File: src/rtl/ctrl_pkg.sv
// Shared definitions for the multi-cycle controller of the 16-bit RISC core:
// opcodes, sequencer states, decoded opcode classes and write-back mux codes.
package ctrl_pkg;

  localparam logic [3:0] OP_NOP  = 4'h0;
  localparam logic [3:0] OP_ADD  = 4'h1;
  localparam logic [3:0] OP_SUB  = 4'h2;
  localparam logic [3:0] OP_AND  = 4'h3;
  localparam logic [3:0] OP_OR   = 4'h4;
  localparam logic [3:0] OP_XOR  = 4'h5;
  localparam logic [3:0] OP_NOT  = 4'h6;
  localparam logic [3:0] OP_SHL  = 4'h7;
  localparam logic [3:0] OP_SHR  = 4'h8;
  localparam logic [3:0] OP_LI   = 4'h9;
  localparam logic [3:0] OP_LD   = 4'hA;
  localparam logic [3:0] OP_ST   = 4'hB;
  localparam logic [3:0] OP_JMP  = 4'hC;
  localparam logic [3:0] OP_HALT = 4'hF;

  typedef enum logic [2:0] {
    S_IDLE,
    S_FETCH,
    S_DECODE,
    S_READ,
    S_EXEC,
    S_MEM,
    S_WB,
    S_HALT
  } state_t;

  typedef enum logic [2:0] {
    CL_NOP,
    CL_ALU,
    CL_LI,
    CL_LD,
    CL_ST,
    CL_JMP,
    CL_HALT,
    CL_ILLEGAL
  } op_class_t;

  localparam logic [1:0] WB_ALU = 2'd0;
  localparam logic [1:0] WB_IMM = 2'd1;
  localparam logic [1:0] WB_MEM = 2'd2;

endpackage

File: src/rtl/ctrl_if.sv
// Memory request/ready handshake between the controller (master) and the
// instruction/data memory (slave).
interface ctrl_if;

  logic [15:0] instr_in;
  logic        mem_ready;
  logic        mem_req;
  logic        mem_we;
  logic        addr_sel;

  modport master (
    output mem_req,
    output mem_we,
    output addr_sel,
    input  instr_in,
    input  mem_ready
  );

  modport slave (
    input  mem_req,
    input  mem_we,
    input  addr_sel,
    output instr_in,
    output mem_ready
  );

endinterface

File: src/rtl/ctrl_decode.sv
// Combinational opcode decoder: classifies an opcode and derives the ALU
// function; reserved opcodes D and E are reported as illegal.
module ctrl_decode
  import ctrl_pkg::*;
(
  input  logic [3:0] opcode,
  output op_class_t  op_class,
  output logic [3:0] alu_op
);

  always_comb begin
    op_class = CL_NOP;
    alu_op   = 4'd0;
    case (opcode)
      OP_NOP: op_class = CL_NOP;
      OP_ADD, OP_SUB, OP_AND, OP_OR, OP_XOR, OP_NOT, OP_SHL, OP_SHR: begin
        op_class = CL_ALU;
        alu_op   = opcode;
      end
      OP_LI:   op_class = CL_LI;
      OP_LD:   op_class = CL_LD;
      OP_ST:   op_class = CL_ST;
      OP_JMP:  op_class = CL_JMP;
      OP_HALT: op_class = CL_HALT;
      default: op_class = CL_ILLEGAL;
    endcase
  end

endmodule

File: src/rtl/ctrl_unit.sv
// Multi-cycle sequencer: fetches over the memory handshake, decodes, and
// steps the register file, ALU, load/store path and PC through each instruction.
module ctrl_unit
  import ctrl_pkg::*;
(
  input  logic        clk,
  input  logic        rst_n,
  ctrl_if.master      mem,
  output logic        pc_en,
  output logic        pc_load,
  output logic [7:0]  imm,
  output logic        rf_en,
  output logic        rf_we,
  output logic [2:0]  sel_a,
  output logic [2:0]  sel_b,
  output logic [2:0]  sel_d,
  output logic [3:0]  alu_op,
  output logic        alu_en,
  output logic [1:0]  wb_src,
  output logic        halted,
  output logic        illegal,
  output logic [15:0] instr_cnt
);

  state_t      state;
  state_t      state_next;
  logic [15:0] ir;
  logic        ir_load;
  logic        retire;
  op_class_t   op_class;

  ctrl_decode u_decode (
    .opcode   (ir[15:12]),
    .op_class (op_class),
    .alu_op   (alu_op)
  );

  assign sel_d = ir[11:9];
  assign sel_a = ir[8:6];
  assign sel_b = ir[5:3];
  assign imm   = ir[7:0];

  // Reset clears ir too, so every ir-derived output reads zero in IDLE.
  always_ff @(posedge clk) begin
    if (!rst_n) begin
      state     <= S_IDLE;
      ir        <= 16'd0;
      instr_cnt <= 16'd0;
    end else begin
      state <= state_next;
      if (ir_load) ir <= mem.instr_in;
      if (retire)  instr_cnt <= instr_cnt + 16'd1;
    end
  end

  always_comb begin
    state_next   = state;
    mem.mem_req  = 1'b0;
    mem.mem_we   = 1'b0;
    mem.addr_sel = 1'b0;
    pc_en        = 1'b0;
    pc_load      = 1'b0;
    rf_en        = 1'b0;
    rf_we        = 1'b0;
    alu_en       = 1'b0;
    wb_src       = WB_ALU;
    halted       = 1'b0;
    illegal      = 1'b0;
    ir_load      = 1'b0;
    retire       = 1'b0;
    case (state)
      S_IDLE: state_next = S_FETCH;
      S_FETCH: begin
        mem.mem_req  = 1'b1;
        mem.addr_sel = 1'b1;
        if (mem.mem_ready) begin
          ir_load    = 1'b1;
          pc_en      = 1'b1;
          state_next = S_DECODE;
        end
      end
      S_DECODE: begin
        illegal    = (op_class == CL_ILLEGAL);
        state_next = (op_class == CL_HALT) ? S_HALT : S_READ;
      end
      S_READ: begin
        rf_en      = 1'b1;
        state_next = S_EXEC;
      end
      // Instructions with no memory or write-back phase retire straight from EXEC.
      S_EXEC: begin
        alu_en  = (op_class == CL_ALU);
        pc_load = (op_class == CL_JMP);
        case (op_class)
          CL_LD, CL_ST:  state_next = S_MEM;
          CL_ALU, CL_LI: state_next = S_WB;
          default: begin
            state_next = S_FETCH;
            retire     = 1'b1;
          end
        endcase
      end
      S_MEM: begin
        mem.mem_req = 1'b1;
        mem.mem_we  = (op_class == CL_ST);
        if (mem.mem_ready) begin
          if (op_class == CL_LD) begin
            state_next = S_WB;
          end else begin
            state_next = S_FETCH;
            retire     = 1'b1;
          end
        end
      end
      S_WB: begin
        rf_en  = 1'b1;
        rf_we  = 1'b1;
        wb_src = (op_class == CL_LD) ? WB_MEM :
                 (op_class == CL_LI) ? WB_IMM : WB_ALU;
        retire     = 1'b1;
        state_next = S_FETCH;
      end
      S_HALT:  halted = 1'b1;
      default: state_next = S_IDLE;
    endcase
  end

endmodule

File: src/flat_wrapper.sv
// flat-port wrapper written by rule: the top's interface ports become plain ports
module ctrl_unit_flat import ctrl_pkg::*;
  (clk, rst_n, pc_en, pc_load, imm, rf_en, rf_we, sel_a, sel_b, sel_d, alu_op, alu_en, wb_src, halted, illegal, instr_cnt, mem_mem_req, mem_mem_we, mem_addr_sel, mem_instr_in, mem_mem_ready);
  ctrl_if mem_i ();
  input  logic clk;
  input  logic rst_n;
  output logic pc_en;
  output logic pc_load;
  output logic [7:0] imm;
  output logic rf_en;
  output logic rf_we;
  output logic [2:0] sel_a;
  output logic [2:0] sel_b;
  output logic [2:0] sel_d;
  output logic [3:0] alu_op;
  output logic alu_en;
  output logic [1:0] wb_src;
  output logic halted;
  output logic illegal;
  output logic [15:0] instr_cnt;
  output wire logic [$bits(mem_i.mem_req)-1:0] mem_mem_req;
  output wire logic [$bits(mem_i.mem_we)-1:0] mem_mem_we;
  output wire logic [$bits(mem_i.addr_sel)-1:0] mem_addr_sel;
  input wire logic [$bits(mem_i.instr_in)-1:0] mem_instr_in;
  input wire logic [$bits(mem_i.mem_ready)-1:0] mem_mem_ready;
  assign mem_mem_req = mem_i.mem_req;
  assign mem_mem_we = mem_i.mem_we;
  assign mem_addr_sel = mem_i.addr_sel;
  assign mem_i.instr_in = mem_instr_in;
  assign mem_i.mem_ready = mem_mem_ready;
  ctrl_unit u_core (.clk(clk), .rst_n(rst_n), .mem(mem_i), .pc_en(pc_en), .pc_load(pc_load), .imm(imm), .rf_en(rf_en), .rf_we(rf_we), .sel_a(sel_a), .sel_b(sel_b), .sel_d(sel_d), .alu_op(alu_op), .alu_en(alu_en), .wb_src(wb_src), .halted(halted), .illegal(illegal), .instr_cnt(instr_cnt));
endmodule
File: config.mk
export PLATFORM = ihp-sg13g2
export DESIGN_NAME = ctrl_unit_flat
export DESIGN_NICKNAME = d
export VERILOG_FILES = /design/src/rtl/ctrl_pkg.sv /design/src/rtl/ctrl_if.sv /design/src/rtl/ctrl_decode.sv /design/src/rtl/ctrl_unit.sv /design/src/flat_wrapper.sv
export SDC_FILE = /design/constraint.sdc
export NUM_CORES = 1
export LEC_CHECK = 0
export BUFFER_PORTS_ARGS = -buffer_cell sg13g2_buf_1
export CORE_MARGIN = 20
export CORE_UTILIZATION = 53
export CTS_CLUSTER_DIAMETER = 100
export DETAILED_ROUTE_END_ITERATION = 8
export PLACE_DENSITY = 0.82
export SYNTH_ARGS = -nofsm -noshare
export SYNTH_HDL_FRONTEND = slang
export SYNTH_HIERARCHICAL = 1
export SYNTH_SLANG_ARGS = --single-unit
File: constraint.sdc
create_clock -name clk -period 1.8 [get_ports clk]
set_clock_uncertainty 0.05 [all_clocks]
set_input_delay 0.27 -clock clk [delete_from_list [all_inputs] [get_ports clk]]
set_output_delay 0.27 -clock clk [all_outputs]
set_load 0.01 [all_outputs]
* After elaboration in Yosys (flattened, before gate mapping)
Index checks and enable logic that the tools add are counted.
Widths: inputs -> output; s select.
** Word-level totals
- Register bits :: 35
- Input port bits :: 19
- Output and inout bits :: 49
- Logic and storage cells :: 70
** Cells by class
- Add/sub/neg operators :: 1
- Equality and inequality tests :: 29
- Multiplexer cells :: 26
- Reduce and logical (&&, ||, !) cells :: 11
** Operator list (count)
- $eq 3x3->1 const B :: 8
- $eq 4x4->1 const B :: 6
- $pmux 3 s7 :: 1
- $pmux 3 s6 :: 1
- $add 16x1->16 const B :: 1
- $eq 4x3->1 const B :: 4
- $mux 1 :: 15
- $eq 3x2->1 const B :: 4
- $mux 3 :: 4
- $reduce_or 2->1 :: 5
- $eq 4x2->1 const B :: 2
- $reduce_or 8->1 :: 1
- $eq 3x1->1 const B :: 2
- $pmux 3 s2 :: 1
- $reduce_bool 6->1 :: 1
- $eq 4x1->1 const B :: 1
- $logic_not 4->1 :: 1
- $mux 2 :: 2
- $mux 4 :: 1
- $ne 2x2->1 const B :: 2
- $reduce_or 4->1 :: 1
- $logic_not 3->1 :: 1
- $pmux 1 s3 :: 1
- $reduce_and 3->1 :: 1

* Logic depth before layout (Yosys ltp)
Gate-level depths: netlist of the first run.
- Word-level depth :: 7
- Depth in mapped cells :: 8
- Depth with buffers taken out :: 7

* Cells and area by module
The synthesis of the first run kept the hierarchy.
** Modules (own cells, without submodules)
- ctrl_unit :: instances 1, cells an instance 235, area an instance 3610.5 um2, seq. area each 1714.6 um2
- ctrl_decode :: instances 1, cells an instance 14, area an instance 134.2 um2, seq. area each 0.0 um2

* Least setup slack after synthesis of the first run
No wires, ideal clock.
- Path kind :: reg-to-reg
- From :: register u_core.ir[13]
- To :: register u_core.instr_cnt[6]
- Setup time :: 122 ps
- Arrival :: 1255 ps
- Required time :: 1628 ps
- Setup slack :: 374 ps
- Stages on the path, launching flop included :: 9
- Path buffers :: 1
- Period minus slack after synthesis :: 1426 ps
- Cells stage by stage :: dfrbpq_1 nand2b_1 a22oi_1 nand3b_1 and4_1 a21o_2 buf_8 nand4_1 mux2_1
** Between the ends
- Word-level cells in the longest chain between the ends :: 7
- Elaborated cells between the ends (all ways) :: 25
- Those cells by class :: 17 x eq/ne; 5 x mux; 3 x reduce/logical
** Ends and longest elaborated chain
- from (decl) :: RTL line ctrl_unit.sv:27 : logic [15:0] ir;
- from (signal assigned) :: RTL line ctrl_unit.sv:51 : if (ir_load) ir <= mem.instr_in;
- $eq 4x1->1 (tied with other cells) :: RTL line ctrl_decode.sv:14 : case (opcode)
- $reduce_or 8->1 :: RTL line ctrl_decode.sv:14
- $pmux 3 s7 * :: RTL line ctrl_decode.sv:14
- via u_core.op_class[0] :: RTL line ctrl_unit.sv:30 : op_class_t op_class;
- $eq 3x2->1 (tied with other cells) :: RTL line ctrl_unit.sv:94 : case (op_class)
- $reduce_or 4->1 (no line) or $mux 1 (tied branches)
- $mux 1 (on tied branches) :: RTL line ctrl_unit.sv:94, ctrl_unit.sv:106
- $pmux 1 s3 * :: RTL line ctrl_unit.sv:71 : case (state)
- to (signal assigned) :: RTL line ctrl_unit.sv:52 : if (retire) instr_cnt <= instr_cnt + 16'd1;
- to (decl) :: RTL line ctrl_unit.sv:22 : output logic [15:0] instr_cnt
Mark *: on every way through the listed nets, which the timed path passes. The rest lies on a longest branch.
A chain may end at the register's enable or synchronous reset.

* Worst setup path after layout of the first run
- From :: register u_core.ir[12]
- To :: register u_core.instr_cnt[12]
Same word-level chain as after synthesis.

==> results of run 1 <==
==> worst max-delay path, cell delays in order, from the launching register on <==
cell	delay, ns
dfrbpq_1	0.23
nor3_2	0.13
a22oi_1	0.21
o21ai_1	0.17
nand3_1	0.21
a22oi_1	0.15
buf_1	0.18
or3_1	0.13
a21oi_1	0.06
==> synth_stat cells <==
master / number / area share [%]
and2_1: 11 / 2.7
tiehi: 1 / 0.19
a21oi_1: 32 / 7.8
buf_2: 5 / 1.2
inv_1: 12 / 1.7
nand3_1: 5 / 1.2
nand4_1: 5 / 1.5
or3_1: 9 / 3.1
a221oi_1: 2 / 0.78
nand2_1: 25 / 4.8
xnor2_1: 3 / 1.2
nor2b_2: 2 / 0.68
nor2b_1: 7 / 1.7
a21o_2: 1 / 0.39
a22oi_1: 4 / 1.2
nand2b_1: 18 / 4.4
nor4_1: 1 / 0.29
or3_2: 1 / 0.39
mux2_1: 2 / 0.97
nor2_1: 11 / 2.1
buf_8: 3 / 1.9
o21ai_1: 16 / 3.9
and3_1: 3 / 1.0
nand3b_1: 5 / 1.7
buf_1: 20 / 3.9
or2_1: 1 / 0.24
nor3_2: 2 / 0.87
dfrbpq_1: 35 / 46
a21o_1: 2 / 0.68
a21oi_2: 1 / 0.39
and4_1: 4 / 1.6
==> cells in the final DEF, fill, tap and decap left out, types with 3 or more instances in the layout <==
master / synthesis / layout
tiehi: 1 / 35
nor2_1: 11 / 11
nand3b_1: 5 / 5
dfrbpq_1: 35 / 35
and3_1: 3 / 3
buf_1: 20 / 84
buf_4: 0 / 9
a21oi_1: 32 / 32
o21ai_1: 16 / 16
nand2b_1: 18 / 18
or3_1: 9 / 9
nor2b_1: 7 / 7
nand3_1: 5 / 5
nand2_1: 25 / 25
inv_1: 12 / 17
a22oi_1: 4 / 4
and4_1: 4 / 4
xnor2_1: 3 / 3
and2_1: 11 / 11
nand4_1: 5 / 5
==> worst max path at each step <==
stage,to,slack (ns),cells after the start
final,u_core/instr_cnt[12]$_SDFFE_PN0P_,0.17,8
after global routing,mem_mem_we,0.02,6
after CTS,u_core/instr_cnt[12]$_SDFFE_PN0P_,0.19,8
after detailed placement,u_core/instr_cnt[12]$_SDFFE_PN0P_,0.20,8
after global placement,u_core/instr_cnt[14]$_SDFFE_PN0P_,0.28,8
after floorplan,u_core/instr_cnt[6]$_SDFFE_PN0P_,0.37,8
==> layer usage <==
| metal | track usage (%) | part of all wire (%) | vias up |
|---|---|---|---|
| Metal1 | - | - | 1028 |
| Metal2 | 19.6 | 60 | 836 |
| Metal3 | 8.77 | 38 | 36 |
| Metal4 | 0 | 2.0 | 0 |
| Metal5 | 0 | 0 | - |
==> flip-flops by register name, summed over array words and instances, names as in the netlist <==
signal and cells:
u_core/ir 16, u_core/instr_cnt 16, u_core/state 3
==> cell type report <==
class                           instances  share of cell area [%]
Clock buffer                            9                    2.90
Clock inverter                          5                   0.605
Inverter                               12                    1.45
Multi-Input combinational cell        173                    37.7
Sequential cell                        35                    38.1
Tie cell                               35                    5.65
Timing Repair Buffer                   84                    13.6
==> cells by family (layout without fill, tap and decap cells) <==
kind of cell | count (synthesis) | after routing | share of synthesized area, %
and+or+nand+nor | 110 | 110 | 28.2
AOI/OAI and AO/OA | 58 | 58 | 15.0
buffers and inverters | 40 | 110 | 8.72
DFF | 35 | 35 | 45.8
xor gates and xnor gates | 3 | 3 | 1.16
muxes | 2 | 2 | 0.969
other | 1 | 35 | 0.194
==> power groups by stage <==
| stage | sequential [mW] | clock [mW] | combinational, mW |
|---|---|---|---|
| after global placement | 1.11 | 0 | 0.161 |
| after global routing | 1.11 | 0.407 | 0.189 |
| after floorplan | 1.11 | 0 | 0.132 |
| final | 1.10 | 0.368 | 0.167 |
| after CTS | 1.10 | 0.379 | 0.167 |
| after detailed placement | 1.12 | 0 | 0.165 |
==> through the flow <==
stage                     cells  area (sq um)  setup WS (ns)  utilization (%)  hold slack (ns)
final                       353          4500          0.167             67.8            0.165
after global routing        353          4500         0.0173             67.8            0.146
after CTS                   353          4500          0.186             67.8            0.157
after detailed placement    339          4340          0.204             65.5            0.247
after global placement      339          4340          0.281             65.5            0.243
after floorplan             283          3990          0.374                -            0.230
==> metrics.md, run 1 <==
| Metric | Value |
|---|---|
| RR Endpoint | `u_core/instr_cnt[12]$_SDFFE_PN0P_` |
| Setup TNS | `0 ns` |
| Hold Crit Depth | `3` |
| Drt wl/cell | `20.8 um` |
| Worst Hold Class | `input pin to register` |
| Period minus WS final | `1.63 ns` |
| Worst EP arrival | `1.68 ns` |
| Max Slew Vio Count | `0` |
| Post-synthesis cell area | `3740 sq um` |
| Wire length on Metal3 | `2.77 mm` |
| P_int | `1.35 mW` |
| Post-Syn Instances | `249` |
| FF-to-FF setup slack | `0.17 ns` |
| Post-synthesis cell type count | `31` |
| Detailed-routed wire length on Metal4 | `146 um` |
| DRC Markers | `0` |
| Metal2 Wirelength | `4.44 mm` |
| Die X-Extent | `124 um` |
| Leak | `144 nW` |
| Footprint of the multi-input gates | `1700 sq um` |
| Largest net degree at the start of global routing | `9` |
| Clock power share | `22.4%` |
| Initial antenna violation count | `0` |
| Vias in the first global route | `1,861` |
| Die Footprint | `15,400 sq um` |
| Post-Route WL | `7.36 mm` |
| # hold bufs at CTS | `0` |
| Critical Setup Path Class | `register to register` |
| End of the worst hold path | `u_core/ir[6]$_SDFFE_PN0P_` |
| Synth warn | `5` |
| Outcome | `completed` |
| Peak supply drop | `4.19 mV` |
| Worst Setup SP | `u_core/ir[12]$_SDFFE_PN0P_` |
| First-pass GRT wire length | `11.8 mm` |
| Routed vias/inst | `5.38` |
| Diodes inserted | `0` |
| Worst Setup End Kind | `register` |
| DIE HEIGHT | `124 um` |
| Post-detail-place hpwl | `5.99 mm` |
| Fmax | `612 MHz` |
| Comb power frac | `10.2%` |
| # fillers | `366` |
| Nets@finish | `369` |
| Worst-path maximum fanout | `8` |
| Initial core utilization | `56.5%` |
| Worst skew pair latency | `0.22 ns` |
| Clock transition at path regs | `0.04 ns` |
| CTS tree | `done` |
| Seq pwr share | `67.4%` |
| Via count | `1,900` |
| Hold_sp | `mem_instr_in[6]` |
| P&R area growth vs syn | `20.1%` |
| Max_cap viols | `0` |
| Relative slew slack | `87.0%` |
| Reg area | `1710 sq um` |
| Sw Share | `17.8%` |
| Endpoints failing setup | `0` |
| Clock Path Buffers | `2` |
| RSZ-0062 raised after global routing | `no` |
| Io pins | `68` |
| Tap cells | `0` |
| Worst r2r src | `u_core/ir[12]$_SDFFE_PN0P_` |
| Input/output buffers | `67` |
| CTS H-tree lvls | `3` |
| Global Route Usage Sum | `6.73%` |
| Post-CTS Setup Inserts | `0` |
| Power density cells | `364 nW/um^2` |
| Final GP Congestion | `0.541` |
| Slew at the pin closest to its max-slew limit | `0.326 ns` |
| Layout cell share with drive strength beyond 1 | `4.53%` |
| Synth Area per Inst | `15.0 sq um` |
| Final hold vios | `0` |
| Antenna Violating Nets Remaining | `0` |
| Detailed router's first-iteration violation count | `73` |
| Drt pass-1 iters | `4` |
| Congestion Overflow GR | `0` |
| NetSw | `0.291 mW` |
| Number of buffers created by CTS | `9` |
| Critical path data required time | `1.85 ns` |
| Register bit total from synthesis | `35` |
| Core ar. | `6630 sq um` |
| Total power | `1.64 mW` |
| CTS Root Cell | `buf_4` |
| Resize count post-CTS | `0` |
| Ratio of final minimum period to clock period | `90.7%` |
| Startpoint Class | `register` |
| Clk sinks | `35` |
| Seq/Total Area, Yosys | `45.8%` |
| Max-fanout violation count | `0` |
| R2R depth | `8` |
| Row count | `21` |
Note: power is estimated with default switching activity, not from simulation.
==> run 2: changes to the inputs <==
--- a/config.mk
+++ b/config.mk
@@ -5,12 +5,12 @@
 export SDC_FILE = /design/constraint.sdc
 export NUM_CORES = 1
 export LEC_CHECK = 0
-export BUFFER_PORTS_ARGS = -buffer_cell sg13g2_buf_1
 export CORE_MARGIN = 20
 export CORE_UTILIZATION = 53
 export CTS_CLUSTER_DIAMETER = 100
 export DETAILED_ROUTE_END_ITERATION = 8
-export PLACE_DENSITY = 0.82
+export DONT_BUFFER_PORTS = 1
+export PLACE_DENSITY_LB_ADDON = 0.12
 export SYNTH_ARGS = -nofsm -noshare
 export SYNTH_HDL_FRONTEND = slang
 export SYNTH_HIERARCHICAL = 1
==> constraint.sdc (replaced) <==
create_clock -name clk -period 1.4 [get_ports clk]
set_clock_uncertainty 0.05 [all_clocks]
set_input_delay 0.21 -clock clk [delete_from_list [all_inputs] [get_ports clk]]
set_output_delay 0.21 -clock clk [all_outputs]
set_load 0.01 [all_outputs]
==> run 2 against run 1 <==
  * The flow now finishes with violations (negative setup slack)
  * Routed wire length decreased by 6.2%
  * Combinational power increased by 37%
  * First-iteration DRC count decreased by 15%
  * Total power increased by 31%
  * Non-clock buffer count decreased by 35
  * Die area unchanged
  * Critical path depth increased by 2
  * Sequential share of layout area increased by 1.1 points
  * Critical endpoint is now u_core/instr_cnt[5]$_SDFFE_PN0P_
==> metrics.md, run 2 (synthesis results as in run 1) <==
| Metric | Value |
|---|---|
| Final hold vios | `0` |
| Relative slew slack | `92.7%` |
| Post-Route WL | `6.90 mm` |
| Detailed router's first-iteration violation count | `62` |
| Ratio of final minimum period to clock period | `102%` |
| Crit path max-delay family | `simple AND/OR/NAND/NOR gates` |
| Worst EP arrival | `1.47 ns` |
| Placement Setup Slack | `-0.0332 ns` |
| Core ar. | `6630 sq um` |
| Peak supply drop | `4.27 mV` |
| Number of buffers created by CTS | `9` |
| Largest registers | `u_core/instr_cnt x16, u_core/ir x16, u_core/state x3` |
| CP max stage delay | `0.21 ns` |
| Failing checks | `negative setup slack` |
| Layout cell share with drive strength beyond 1 | `13.4%` |
| Endpoints failing setup | `8` |
| Placed cell count | `288` |
| Via count | `1,755` |
| # fillers | `355` |
| Most frequent CP cell | `a21oi_2` |
| Critical path data required time | `1.44 ns` |
| Clk sinks | `35` |
| Nets@finish | `334` |
| Period minus WS final | `1.43 ns` |
| Antenna Violating Nets Remaining | `0` |
| Post-detail-place hpwl | `5.44 mm` |
| CTS Root Cell | `buf_4` |
| CTS H-tree lvls | `3` |
| Worst Setup End Kind | `register` |
| Io pins | `68` |
| DRC Markers | `0` |
| Worst Setup SP | `u_core/ir[13]$_SDFFE_PN0P_` |
| Row count | `21` |
| RSZ-0062 raised after global routing | `yes` |
| Global Route Usage Sum | `6.23%` |
| Max_cap viols | `0` |
| Slew at the pin closest to its max-slew limit | `0.184 ns` |
| Clock transition at path regs | `0.04 ns` |
| Power density cells | `491 nW/um^2` |
| Worst r2r src | `u_core/ir[13]$_SDFFE_PN0P_` |
| Vias in the first global route | `1,611` |
| CTS tree | `done` |
| Fin cells | `320` |
| Clock Path Buffers | `2` |
| Cell breakdown of the critical path | `nor3_2 > a22oi_1 > buf_2 > or3_1 > nand3_1 > buf_1 > a21oi_2 > buf_8 > or3_2 > a21oi_2` |
| Outcome | `complete, but fails checks` |
| Max Slew Vio Count | `0` |
| Setup ws final | `-0.0322 ns` |
| Routed vias/inst | `5.48` |
| Congestion Overflow GR | `0` |
| Tap cells | `0` |
| Drt pass-1 iters | `4` |
| Max-fanout violation count | `0` |
| Worst skew pair latency | `0.22 ns` |
| Hold slack | `0.0426 ns` |
| Initial core utilization | `56.5%` |
| P&R area growth vs syn | `17.2%` |
| Drt wl/cell | `21.6 um` |
| DIE HEIGHT | `124 um` |
| Commonest non-fill, non-tap cells in the layout | `39 x buf_1, 35 x tiehi, 31 x a21oi_1, 31 x dfrbpq_1, 25 x nand2_1` |
| Commonest non-fill, non-tap cell in the layout | `buf_1` |
| Leak | `156 nW` |
| Setup TNS | `-0.102 ns` |
| First-pass GRT wire length | `10.5 mm` |
| Final GP Congestion | `0.527` |
| Worst Hold Class | `input pin to register` |
| # hold bufs at CTS | `0` |
| Fmax | `698 MHz` |
| Die Footprint | `15,400 sq um` |
| Largest net degree at the start of global routing | `9` |
| Critical Setup Path Class | `register to register` |
| Slowest CP cell | `dfrbpq_2` |
| Initial antenna violation count | `0` |
| Die X-Extent | `124 um` |
| Placed cell areas | `4030 sq um` |
| Post-Layout Inst Area | `4390 sq um` |
| Footprint of the multi-input gates | `1740 sq um` |
| Worst-path maximum fanout | `8` |
| Diodes inserted | `0` |
| Hold_sp | `mem_instr_in[12]` |
| Input/output buffers | `0` |
| Buf/Inv on CP | `3` |
| Startpoint Class | `register` |
| Reg area | `1720 sq um` |
run 2: layout make-up:
type / count / share of cell area [%]
Clock inverter: 5 / 0.620
Clock buffer: 11 / 3.31
Multi-Input combinational cell: 173 / 39.6
Tie cell: 35 / 5.79
Timing Repair Buffer: 49 / 9.96
Inverter: 12 / 1.53
Sequential cell: 35 / 39.2
run 2: path summary, 6_finish.rpt:
check                                                         to  slack [ns]  cells past startpoint
worst max-delay path            u_core/instr_cnt[5]$_SDFFE_PN0P_       -0.03                     10
worst min-delay path                  u_core/ir[12]$_SDFFE_PN0P_        0.04                      2
worst max register to register  u_core/instr_cnt[5]$_SDFFE_PN0P_       -0.03                     10
worst min register to register         u_core/ir[9]$_SDFFE_PN0P_        0.29                      2
run 2: stage by stage:
stage | util [%] | power (mW)
6_report | 66.2 | 2.15
5_1_grt | 66.2 | 2.24
4_1_cts | 64.6 | 2.15
3_5_place_dp | 60.8 | 1.63
3_3_place_gp | 60.8 | 1.63
2_1_floorplan | - | 1.60
run 2: layer usage:
metal | global-route usage, % | vias to the layer above | routed length (um)
Metal1 | - | 966 | -
Metal2 | 16.2 | 777 | 3850
Metal3 | 9.50 | 12 | 3010
Metal4 | 0 | 0 | 31
Metal5 | 0 | - | 0
run 2: power breakdown:
part / internal [mW] / total, mW / switching, mW
Combinational: 0.110 / 0.229 / 0.119
Clock: 0.262 / 0.499 / 0.237
Sequential: 1.40 / 1.43 / 0.0278
run 2: timing repair:
action,CTS,global route
setup endpoints to repair,17,26
pin swaps,9,19
gates resized for setup,6,11
endpoints found under the hold margin,0,0
setup buffers,8,8
==> run 3: changes to the inputs <==
--- a/config.mk
+++ b/config.mk
@@ -5,8 +5,9 @@
 export SDC_FILE = /design/constraint.sdc
 export NUM_CORES = 1
 export LEC_CHECK = 0
+export CAP_MARGIN = 25
 export CORE_MARGIN = 20
-export CORE_UTILIZATION = 53
+export CORE_UTILIZATION = 40
 export CTS_CLUSTER_DIAMETER = 100
 export DETAILED_ROUTE_END_ITERATION = 8
 export DONT_BUFFER_PORTS = 1
==> constraint.sdc (replaced) <==
create_clock -name clk -period 1.55 [get_ports clk]
set_clock_uncertainty 0.05 [all_clocks]
set_input_delay 0.2325 -clock clk [delete_from_list [all_inputs] [get_ports clk]]
set_output_delay 0.2325 -clock clk [all_outputs]
set_load 0.01 [all_outputs]
==> run 3 against run 2 <==
  * The run now ends clean
  * Clock power fell by 12%
  * Combinational power fell by 24%
  * Final area shrank 6.0%
  * Total power decreased by 12%
  * Highest routed layer unchanged
  * Critical path type is now register to primary output
  * Flip-flop and latch count unchanged
  * First-iteration DRC count increased by 31%
==> metrics.md, run 3 (synthesis results as in run 1) <==
| Metric | Value |
|---|---|
| R2R depth | `9` |
| RSZ-0062 raised after global routing | `no` |
| Initial core utilization | `42.8%` |
| Die Footprint | `18,700 sq um` |
| Diodes inserted | `0` |
| Power density cells | `461 nW/um^2` |
| Slew at the pin closest to its max-slew limit | `0.191 ns` |
| Worst Setup End Kind | `primary output` |
| P_int | `1.56 mW` |
| Max_cap viols | `0` |
| Period minus WS final | `1.42 ns` |
| Max-fanout violation count | `0` |
| Max Slew Vio Count | `0` |
| Detailed router's first-iteration violation count | `81` |
| Hold Crit Depth | `2` |
| Post-Route WL | `6.97 mm` |
| Vias in the first global route | `1,665` |
| Peak supply drop | `3.58 mV` |
| DIE HEIGHT | `137 um` |
| Core ar. | `8750 sq um` |
| Nets@finish | `312` |
| Input/output buffers | `0` |
| Drt pass-1 iters | `4` |
| Placed cell count | `280` |
| Critical Setup Path Class | `register to primary output` |
| Number of buffers created by CTS | `9` |
| Final GP Congestion | `0.514` |
| Drt wl/cell | `23.6 um` |
| Endpoints failing setup | `0` |
| Commonest non-fill, non-tap cells in the layout | `35 x tiehi, 32 x a21oi_1, 31 x dfrbpq_1, 25 x nand2_1, 22 x buf_1` |
| Outcome | `completed` |
| Via count | `1,654` |
| Fmax | `706 MHz` |
| RR Endpoint | `u_core/instr_cnt[2]$_SDFFE_PN0P_` |
| First-pass GRT wire length | `10.7 mm` |
| Clock power share | `23.0%` |
| Largest registers | `u_core/instr_cnt x16, u_core/ir x16, u_core/state x3` |
| FF-to-FF setup slack | `0.14 ns` |
| CTS tree | `done` |
| Final hold vios | `0` |
| Largest net degree at the start of global routing | `9` |
| Worst r2r src | `u_core/ir[12]$_SDFFE_PN0P_` |
| Sw Share | `17.9%` |
| Congestion Overflow GR | `0` |
| Seq pwr share | `67.9%` |
| CTS H-tree lvls | `3` |
| Initial antenna violation count | `0` |
| End of the worst hold path | `u_core/ir[11]$_SDFFE_PN0P_` |
| Io pins | `68` |
| # fillers | `556` |
| Layout cell share with drive strength beyond 1 | `9.80%` |
| Relative slew slack | `92.4%` |
| Commonest non-fill, non-tap cell in the layout | `tiehi` |
| Worst EP arrival | `1.13 ns` |
| Worst skew pair latency | `0.22 ns` |
| Worst Hold Class | `input pin to register` |
| Setup TNS | `0 ns` |
| Tap cells | `0` |
| Worst-path maximum fanout | `7` |
| Row count | `24` |
| Ratio of final minimum period to clock period | `91.4%` |
| P&R area growth vs syn | `10.2%` |
| Clock Path Buffers | `2` |
| CTS Root Cell | `buf_4` |
| Post-detail-place hpwl | `5.61 mm` |
| Hold_sp | `mem_instr_in[11]` |
| Clk sinks | `35` |
| Routed vias/inst | `5.59` |
| DRC Markers | `0` |
| Leak | `294 nW` |
| Global Route Usage Sum | `5.36%` |
| Startpoint Class | `register` |
| Comb power frac | `9.2%` |
| Antenna Violating Nets Remaining | `0` |
| NetSw | `0.341 mW` |
| Die X-Extent | `137 um` |
| Fin cells | `296` |
| Clock transition at path regs | `0.04 ns` |
| Critical path data required time | `1.27 ns` |
## run 3: cell types whose count changed in the layout (fill, tap and decap cells not counted), moves of 2 or more
cell,change
and2_1,+2
buf_8,-3
nor2b_2,-2
buf_2,-2
nor2b_1,+2
and2_2,-2
buf_4,-2
buf_1,-17
## run 3: worst max path at each step
stage,startpoint,end,slack [ns],depth (start not counted)
2_1_floorplan,u_core/ir[13]$_SDFFE_PN0P_,u_core/instr_cnt[6]$_SDFFE_PN0P_,0.12,8
3_3_place_gp,u_core/ir[14]$_SDFFE_PN0P_,u_core/instr_cnt[14]$_SDFFE_PN0P_,0.09,8
3_5_place_dp,u_core/ir[14]$_SDFFE_PN0P_,u_core/instr_cnt[13]$_SDFFE_PN0P_,0.06,8
4_1_cts,u_core/ir[13]$_SDFFE_PN0P_,illegal,0.02,5
5_1_grt,u_core/ir[12]$_SDFFE_PN0P_,u_core/instr_cnt[7]$_SDFFE_PN0P_,0.01,9
6_report,u_core/ir[13]$_SDFFE_PN0P_,illegal,0.13,5
## run 3: area by class of cell
type                    count  area [sq um]  area share (%)
clock inverters             5          27.2           0.659
tie cells                  35           254            6.15
clock buffers               9           131            3.16
repair buffers             27           210            5.10
inverters                  12          65.3            1.58
flip-flops and latches     35          1720            41.7
multi-input cells         173          1720            41.6
## run 3: worst max-delay path, cell delays in order (launching register included)
cell	delay [ns]
dfrbpq_2	0.22
nand2b_1	0.09
a22oi_1	0.16
buf_2	0.14
nor2b_2	0.11
and4_1	0.19
## run 3: timing repair
action,4_1_cts,5_1_grt
endpoints found under the setup margin,0,21
gates resized for setup,0,11
setup buffers,0,2
hold endpoints to repair,0,0
hold buffers,0,0
## run 3: power groups by stage
| stage | clock network [mW] | registers (mW) | logic [mW] |
|---|---|---|---|
| floorplan | 0 | 1.29 | 0.154 |
| global placement | 0 | 1.30 | 0.161 |
| detailed placement | 0 | 1.31 | 0.162 |
| CTS | 0.459 | 1.29 | 0.162 |
| global route | 0.494 | 1.29 | 0.196 |
| finish | 0.437 | 1.29 | 0.174 |
## run 3: through the flow
stage	hold WS (ns)	utilization [%]	instance area, sq um	setup WS, ns	power, mW
finish	0.0645	47.2	4130	0.134	1.90
global route	0.0428	47.2	4130	0.0128	1.98
CTS	0.0529	46.5	4070	0.0231	1.91
detailed placement	0.288	44.7	3910	0.0584	1.47
global placement	0.284	44.7	3910	0.0868	1.47
floorplan	0.230	-	3990	0.124	1.44
## run 3: layer usage
metal / wire length (um) / track usage [%] / up-vias
Metal1: - / - / 918
Metal4: 23 / 0 / 0
Metal2: 3880 / 13.7 / 728
Metal3: 3070 / 8.37 / 8
Metal5: 0 / 0 / -
